[src/rtl/avr_dmem_arbiter.sv]
// ---------------------------------------------------------------------------
// avr_dmem_arbiter
//
// Shares the single-port AVR data memory between the CPU data port (port A)
// and a secondary master such as a debug loader or DMA engine (port B).
// Port A has priority. A saturating starvation counter forces port B through
// after STARVE_MAX consecutive denied cycles. The memory has a one-cycle
// synchronous read, so the arbiter records who issued the read accepted in the
// previous cycle and steers the returning data to that port only.
//
// Read owner states:
//   state     | meaning
//   ----------+--------------------------------------------------------
//   OWN_NONE  | no read was accepted last cycle; nothing returns now
//   OWN_A     | port A read accepted last cycle; mem_rdata is A's data
//   OWN_B     | port B read accepted last cycle; mem_rdata is B's data
//
// Ports:
//   CLK, RST              system clock, async active-low reset
//   a_req/a_we/a_addr/a_wdata   CPU request (level, held until granted)
//   a_gnt, stall          CPU grant (combinational) and CPU stall
//   a_rvalid, a_rdata     CPU read return, one cycle after the grant
//   b_req/b_we/b_addr/b_wdata   secondary master request
//   b_gnt                 secondary master grant (combinational)
//   b_rvalid, b_rdata     secondary master read return
//   mem_addr/mem_we/mem_wdata   memory command
//   mem_rdata             memory read data, valid the cycle after the address
// ---------------------------------------------------------------------------
module avr_dmem_arbiter #(
    parameter int AW         = 9,
    parameter int DW         = 8,
    parameter int STARVE_MAX = 4
) (
    input  logic          CLK,
    input  logic          RST,

    input  logic          a_req,
    input  logic          a_we,
    input  logic [AW-1:0] a_addr,
    input  logic [DW-1:0] a_wdata,
    output logic          a_gnt,
    output logic          stall,
    output logic          a_rvalid,
    output logic [DW-1:0] a_rdata,

    input  logic          b_req,
    input  logic          b_we,
    input  logic [AW-1:0] b_addr,
    input  logic [DW-1:0] b_wdata,
    output logic          b_gnt,
    output logic          b_rvalid,
    output logic [DW-1:0] b_rdata,

    output logic [AW-1:0] mem_addr,
    output logic          mem_we,
    output logic [DW-1:0] mem_wdata,
    input  logic [DW-1:0] mem_rdata
);

    typedef enum logic [1:0] {
        OWN_NONE = 2'd0,
        OWN_A    = 2'd1,
        OWN_B    = 2'd2
    } owner_t;

    localparam logic [3:0] STARVE_LIMIT = 4'(STARVE_MAX);

    owner_t     rd_owner;
    owner_t     rd_owner_nxt;
    logic [3:0] starve_cnt;
    logic [3:0] starve_cnt_nxt;
    logic       force_b;
    logic       mem_we_raw;

    always_ff @(posedge CLK or negedge RST) begin
        if (!RST) begin
            rd_owner   <= OWN_NONE;
            starve_cnt <= 4'd0;
        end else begin
            rd_owner   <= rd_owner_nxt;
            starve_cnt <= starve_cnt_nxt;
        end
    end

    always_comb begin
        force_b        = 1'b0;
        a_gnt          = 1'b0;
        b_gnt          = 1'b0;
        stall          = 1'b0;
        mem_addr       = a_addr;
        mem_wdata      = a_wdata;
        mem_we_raw     = 1'b0;
        mem_we         = 1'b0;
        starve_cnt_nxt = starve_cnt;
        rd_owner_nxt   = OWN_NONE;
        a_rvalid       = 1'b0;
        b_rvalid       = 1'b0;
        a_rdata        = '0;
        b_rdata        = '0;

        // Grant: A wins unless B has waited long enough to be forced through.
        force_b = b_req && (starve_cnt == STARVE_LIMIT);
        a_gnt   = a_req && !force_b;
        b_gnt   = b_req && !a_gnt;
        stall   = a_req && !a_gnt;

        // Memory command mux; an ungranted cycle never writes.
        if (b_gnt) begin
            mem_addr   = b_addr;
            mem_wdata  = b_wdata;
            mem_we_raw = b_we;
        end else begin
            mem_addr   = a_addr;
            mem_wdata  = a_wdata;
            mem_we_raw = a_we && a_gnt;
        end
        // Gate with reset so nothing is written while the system is held.
        mem_we = mem_we_raw && RST;

        // Starvation counter: counts consecutive denied B cycles, saturating.
        if (!b_req || b_gnt) begin
            starve_cnt_nxt = 4'd0;
        end else if (starve_cnt >= STARVE_LIMIT) begin
            starve_cnt_nxt = STARVE_LIMIT;
        end else begin
            starve_cnt_nxt = starve_cnt + 4'd1;
        end

        // Read owner for the data returning next cycle.
        if (a_gnt && !a_we) begin
            rd_owner_nxt = OWN_A;
        end else if (b_gnt && !b_we) begin
            rd_owner_nxt = OWN_B;
        end else begin
            rd_owner_nxt = OWN_NONE;
        end

        // Read return steering; the idle port sees zero.
        a_rvalid = (rd_owner == OWN_A);
        b_rvalid = (rd_owner == OWN_B);
        if (a_rvalid) begin
            a_rdata = mem_rdata;
        end
        if (b_rvalid) begin
            b_rdata = mem_rdata;
        end
    end

endmodule

[config.mk]
export PLATFORM = asap7
export DESIGN_NAME = avr_dmem_arbiter
export DESIGN_NICKNAME = d
export VERILOG_FILES = /design/src/rtl/avr_dmem_arbiter.sv
export SDC_FILE = /design/constraint.sdc
export NUM_CORES = 1
export LEC_CHECK = 0
export ABC_AREA = 1
export BUFFER_PORTS_ARGS = -buffer_cell BUFx4_ASAP7_75t_R
export CORE_AREA = 1.2 1.2 5.9 8.4
export CORNER = TC
export CTS_BUF_LIST = BUFx8_ASAP7_75t_R
export DETAILED_ROUTE_END_ITERATION = 10
export DIE_AREA = 0 0 7.1 9.6
export GPL_TIMING_DRIVEN = 0
export PLACE_DENSITY = 0.91
export SLEW_MARGIN = 20
export SYNTH_ARGS = -nofsm -noshare
export SYNTH_HDL_FRONTEND = slang
export SYNTH_SLANG_ARGS = --single-unit
[constraint.sdc]
# times in ps, capacitances in fF
create_clock -name CLK -period 690 [get_ports CLK]
set_input_delay 207 -clock CLK [delete_from_list [all_inputs] [get_ports CLK]]
set_output_delay 207 -clock CLK [all_outputs]
set_load 2 [all_outputs]
==> out/qor.yml, run 1 <==
rsz0062_at_grt: "no"
cp-start-kind: "input pin"
path_cells: "BUFx12f -> INVx11 -> AOI21x1 -> BUFx6f -> BUFx12f -> NAND2x2 -> NAND2x2 -> BUFx4"
ctsResizeCount: 0
root_buffer: "BUFx8"
critPathArrivalTime_ps: 355
path_clk_slew_ps: 9
hold_viol: 0
tns_ps: 0
route.m3.wl_um: 196
gp_congestion: 0.491
core_area_um2: 32.6
cts_hold_buf: 0
synth_cell_types: 20
postCtsSetupBuffers: 0
drive_above_1_share: 0.640
drtIter0Drc: 14
synth.largest_area_cell: "NAND2x2"
cts_buffer_depth: 2
synthTopCellsByArea: "NAND2x2 27%, OAI21x1 17%, DFFASRHQNx1 14%"
die-area_um2: 68.2
setup_viol: 0
io_buffers: 85
num_rows: 26
ys_ff_latch: 5
synth_top_area_share: 0.271
total_power_mw: 0.0575
grt_max_degree: 11
drt-m2-wl_um: 118
top_layer: "M5"
fin_skew_ps: 0.619
critical_path_required_ps: 483
area_delta_synth_final_pct: 78.3
path_max_fanout: 10
route.detailed.drc: 0
synth_top_flop_cell: "DFFASRHQNx1"
m4_length_um: 62
fin_area_um2: 24.9
fin_crit_sh: 0.815
ys_async_sr_fraction: 1.00
vdd_drop_max_uv: 977
syn-mean-instance-area_um2: 0.127
relSlewSlack: 0.798
syn-cell-area_um2: 14.0
wirelength_um: 408
htree_num_levels: 1
max_freq_ghz: 1.78
track_usage: 0.0798
ys_seq_area_frac: 0.136
synthCells: 110
dp_hpwl_um: 386
viasPerCell: 5.01
cts_tree: "built"
clock_sinks: 5
slew_viol_final: 0
cts_buffers: 3
nets: 252
ant_nets: 0
grt_pass1_vias: 1430
grt_overflow_total: 0
n_antenna_cell: 0
routed-via-count: 1278
max_cap_viol_count: 0
path_class: "in -> out"
layout_min_cycle_time_ps: 562
synth.yosys.warnings: 1
clk_latency_ps: 41
status: "finished, final reports clean"
p_leak_nw: 23.5
num_io_pins: 87
grt_pass1_wl_um: 676
start_util: 0.428
placed_area_um2: 24.3
tightest_slew_ps: 64.7
wl_per_cell_um: 1.60
drtPass1Iterations: 2
hold_path.class: "reg -> reg"
power-per-cell-area_mw_per_mm2: 2310
fp.dieH_um: 9.60
critPathMaxStageDelay_ps: 27
critPathCaptureType: "output port"
final_util: 0.764
die_w_um: 7.10
slowest_stage: "BUFx4"
[cells by family (layout without fill, tap and decap cells)]
logic type | Yosys count | in the layout | share of synthesized area
AOI/OAI and AO/OA | 23 | 23 | 0.192
DFF | 5 | 5 | 0.136
and+or+nand+nor | 66 | 66 | 0.549
buffers and inverters | 15 | 104 | 0.120
other | 1 | 5 | 0.00313
[worst max-delay path, delay by kind of cell]
family	cells	cell delay (ps)
buffers and inverters	5	105
and+or+nand+nor	2	24
AOI/OAI and AO/OA	1	11
[final timing paths]
path                            depth (start not counted)  slack [ps]                      end                     from
min in group asynchronous                               1         164    rd_owner[0]$_DFF_PN0_                      RST
worst min-delay path                                    1          87  starve_cnt[0]$_DFF_PN0_  starve_cnt[0]$_DFF_PN0_
max in group asynchronous                               1         513  starve_cnt[1]$_DFF_PN0_                      RST
worst min register to register                          1          87  starve_cnt[0]$_DFF_PN0_  starve_cnt[0]$_DFF_PN0_
worst max-delay path                                    8         128             mem_wdata[4]                    b_req
worst max register to register                          6         467    rd_owner[1]$_DFF_PN0_  starve_cnt[2]$_DFF_PN0_
[area by class of cell]
cell class                      instances  area [µm²]
Multi-Input combinational cell         89        10.4
Timing Repair Buffer                   85        8.68
Fill cell                             182        7.70
Sequential cell                         5        1.90
Tap cell                               52        1.52
Buffer                                  8        1.21
Clock buffer                            3       0.525
Inverter                                7       0.467
Tie cell                                5       0.219
Clock inverter                          1      0.0437
[flip-flops by register name (all words and copies together) (netlist names)]
name        flops
rd_owner        2
starve_cnt      3
[report_power, final]
group | total, mW | switching [mW] | internal (mW)
combinational | 0.0327 | 0.0149 | 0.0177
sequential | 0.00611 | 0.000339 | 0.00577
clock | 0.0188 | 0.00389 | 0.0149
total | 0.0575 | 0.0192 | 0.0383
[cells in the mapped netlist, types with 2 or more instances]
cell type and number:
NAND2x2 26, OAI21x1 20, AND3x1 17, NAND2x1 12
DFFASRHQNx1 5, INVx1 5, NOR2x2 4, AOI21x1 3
BUFx6f 3, NOR2x1 3, BUFx12f 2, BUFx2 2
[metrics by stage]
step           hold WS [ps]  instances  setup WS [ps]
6_report               86.5        255            128
5_1_grt                88.8        255            122
4_1_cts                87.1        255            129
3_5_place_dp           86.7        251            129
3_3_place_gp           86.2        251            131
2_1_floorplan          82.9        114            158
[per-layer routing]
metal / vias up / global-route usage
M1: 537 / -
M2: 600 / 0.132
M3: 107 / 0.164
M4: 34 / 0.0530
M5: 0 / 0.0410
M6: 0 / 0
M7: - / 0
[layout by cell type, fill, tap and decap left out]
cell type,instances
TIEHIx1,5
AND4x1,1
NAND2x2,26
INVx1,6
BUFx6f,3
NOR2x1,3
BUFx8,3
AOI21x1,3
OAI21x1,20
AND2x2,1
NOR2x2,4
BUFx4,86
DFFASRHQNx1,5
INVx11,1
AND3x1,17
NAND3x1,1
BUFx2,2
BUFx12f,2
AND2x4,1
INVx2,1
NAND2x1,12
No activity file was read; power rests on OpenSTA's default activity.
==> run 2, diff against run 1 <==
--- a/config.mk
+++ b/config.mk
@@ -7,13 +7,13 @@
 export LEC_CHECK = 0
 export ABC_AREA = 1
 export BUFFER_PORTS_ARGS = -buffer_cell BUFx4_ASAP7_75t_R
-export CORE_AREA = 1.2 1.2 5.9 8.4
+export CORE_AREA = 1.2 1.2 6.1 8.6
 export CORNER = TC
 export CTS_BUF_LIST = BUFx8_ASAP7_75t_R
 export DETAILED_ROUTE_END_ITERATION = 10
-export DIE_AREA = 0 0 7.1 9.6
+export DIE_AREA = 0 0 7.3 9.8
 export GPL_TIMING_DRIVEN = 0
-export PLACE_DENSITY = 0.91
+export PLACE_DENSITY = 0.87
 export SLEW_MARGIN = 20
 export SYNTH_ARGS = -nofsm -noshare
 export SYNTH_HDL_FRONTEND = slang
==> constraint.sdc (replaced) <==
# times in ps, capacitances in fF
create_clock -name CLK -period 567 [get_ports CLK]
set_input_delay 170.1 -clock CLK [delete_from_list [all_inputs] [get_ports CLK]]
set_output_delay 170.1 -clock CLK [all_outputs]
set_load 2 [all_outputs]
==> out/qor.yml, run 2 (synthesized netlist as in run 1, its figures left out) <==
core_area_um2: 33.7  # +3.5%
rsz0062_at_grt: "no"
p_seq_frac: 0.106  # about the same
critPathCaptureType: "output port"
route.detailed.drc: 0  # unchanged
num_rows: 26  # unchanged
hold_viol: 0  # unchanged
tns_ps: 0  # unchanged
status: "finished, final reports clean"
grt_pass1_vias: 1411  # -1.3%
internal-power_mw: 0.0467  # +22%
routed-via-count: 1345  # +5.2%
drtPass1Iterations: 4  # +2
viasPerCell: 5.27  # +5.2%
nets: 252  # unchanged
regArea_um2: 1.90  # unchanged
hold_path.class: "reg -> reg"
dp_hpwl_um: 385  # -0.26%
path_max_fanout: 10  # unchanged
grt_overflow_total: 0  # unchanged
drtIter0Drc: 17  # +3
clockPowerShare: 0.328  # +0.002
relSlewSlack: 0.795  # -0.00311
ctsResizeCount: 0  # unchanged
multi_input_area_um2: 10.4  # unchanged
fp.dieH_um: 9.80  # +2.1%
final_common_cell: "BUFx4"
swShare: 0.334  # +0.00133
cts_tree: "built"
critPathArrivalTime_ps: 319  # -36 ps
postCtsSetupBuffers: 0  # unchanged
layout_min_cycle_time_ps: 489
final_cell_mix: "86 x BUFx4, 26 x NAND2x2, 20 x OAI21x1"
cts_buffers: 3  # unchanged
clk_latency_ps: 41  # about the same
cts_hold_buf: 0  # unchanged
num_io_pins: 87  # unchanged
gp_congestion: 0.484  # -1.5%
wl_per_cell_um: 1.62  # +1.2%
critical_path_required_ps: 397  # -86 ps
holdPathStages: 1  # unchanged
root_buffer: "BUFx8"
max_cap_viol_count: 0  # unchanged
path_clk_slew_ps: 9  # about the same
start_util: 0.414  # -0.0144
grt_pass1_wl_um: 654  # -3.3%
die_w_um: 7.30  # +2.8%
n_antenna_cell: 0  # unchanged
comb_power_share: 0.566  # -0.002
cp-start-kind: "input pin"
ant_nets: 0  # unchanged
max_freq_ghz: 2.04
die-area_um2: 71.5  # +5.0%
final_cells: 255  # unchanged
clock_sinks: 5  # unchanged
power_switching_mw: 0.0235  # +22%
tightest_slew_ps: 65.7  # +0.995 ps
top_register: "starve_cnt"
worstRegToRegCells: 6  # unchanged
area_delta_synth_final_pct: 78.3  # unchanged
fin_crit_sh: 0.863
htree_num_levels: 1  # unchanged
fin_skew_ps: 0.482  # -0.137 ps
slew_viol_final: 0  # unchanged
io_buffers: 85  # unchanged
cts_buffer_depth: 2  # unchanged
vdd_drop_max_uv: 1230  # +25%
track_usage: 0.0720  # -0.00790
setup_viol: 0  # unchanged
path_class: "in -> out"
wirelength_um: 413  # +1.2%
hold_ws_ps: 88.4  # +1.92 ps
fill_cells: 206  # +13%
reg_top3: "starve_cnt (3), rd_owner (2)"
largest_reg_flops: 3  # unchanged
drive_above_1_share: 0.640  # unchanged
power-per-cell-area_mw_per_mm2: 2820  # +22%
total_power_mw: 0.0701  # +22%
numPlacedInstances: 251  # unchanged
p_leak_nw: 23.5  # unchanged
grt_max_degree: 11  # unchanged
[run 2: final timing paths]
kind | end | startpoint | slack [ps]
setup / recovery | mem_addr[8] | b_req | 78
hold / removal | starve_cnt[0]$_DFF_PN0_ | starve_cnt[0]$_DFF_PN0_ | 88
setup reg to reg | rd_owner[1]$_DFF_PN0_ | starve_cnt[2]$_DFF_PN0_ | 346
hold reg to reg | starve_cnt[0]$_DFF_PN0_ | starve_cnt[0]$_DFF_PN0_ | 88
max in group asynchronous | rd_owner[1]$_DFF_PN0_ | RST | 427
min in group asynchronous | starve_cnt[2]$_DFF_PN0_ | RST | 127
[run 2: routing by layer]
layer / wire (µm) / GRT usage
M2: 115 / 0.125
M3: 203 / 0.145
M4: 59 / 0.0428
M5: 34 / 0.0384
M6: 0 / 0
M7: 0 / 0
[run 2: final cells by class]
class	instances	share of cell area
inverters	7	0.0187
flip-flops and latches	5	0.0761
multi-input cells	89	0.416
well taps	52	0.0609
tie cells	5	0.00878
clock inverters	1	0.00176
clock buffers	3	0.0211
repair buffers	85	0.348
plain buffers	8	0.0486
[run 2: metrics by stage]
step / worst slack, ps / util / cell area, µm²
5_1_grt: 70.8 / 0.738 / 24.9
6_report: 77.9 / 0.738 / 24.9
3_3_place_gp: 80.6 / 0.721 / 24.3
4_1_cts: 78.7 / 0.738 / 24.9
3_5_place_dp: 78.6 / 0.721 / 24.3
2_1_floorplan: 109 / - / 14.1
[run 2: power by group through the flow]
stage | Clock [mW] | Sequential (mW) | Combinational [mW]
floorplan | 0 | 0.00749 | 0.0204
global placement | 0 | 0.00751 | 0.0395
detailed placement | 0 | 0.00754 | 0.0401
CTS | 0.0230 | 0.00743 | 0.0401
global route | 0.0237 | 0.00745 | 0.0414
finish | 0.0230 | 0.00743 | 0.0397
[run 2: critical path, stage by stage]
cell and delay [ps]:
BUFx12f 16, INVx11 11, NOR2x2 11, AOI21x1 22
BUFx6f 29, OAI21x1 15, NAND2x2 14, BUFx4 26
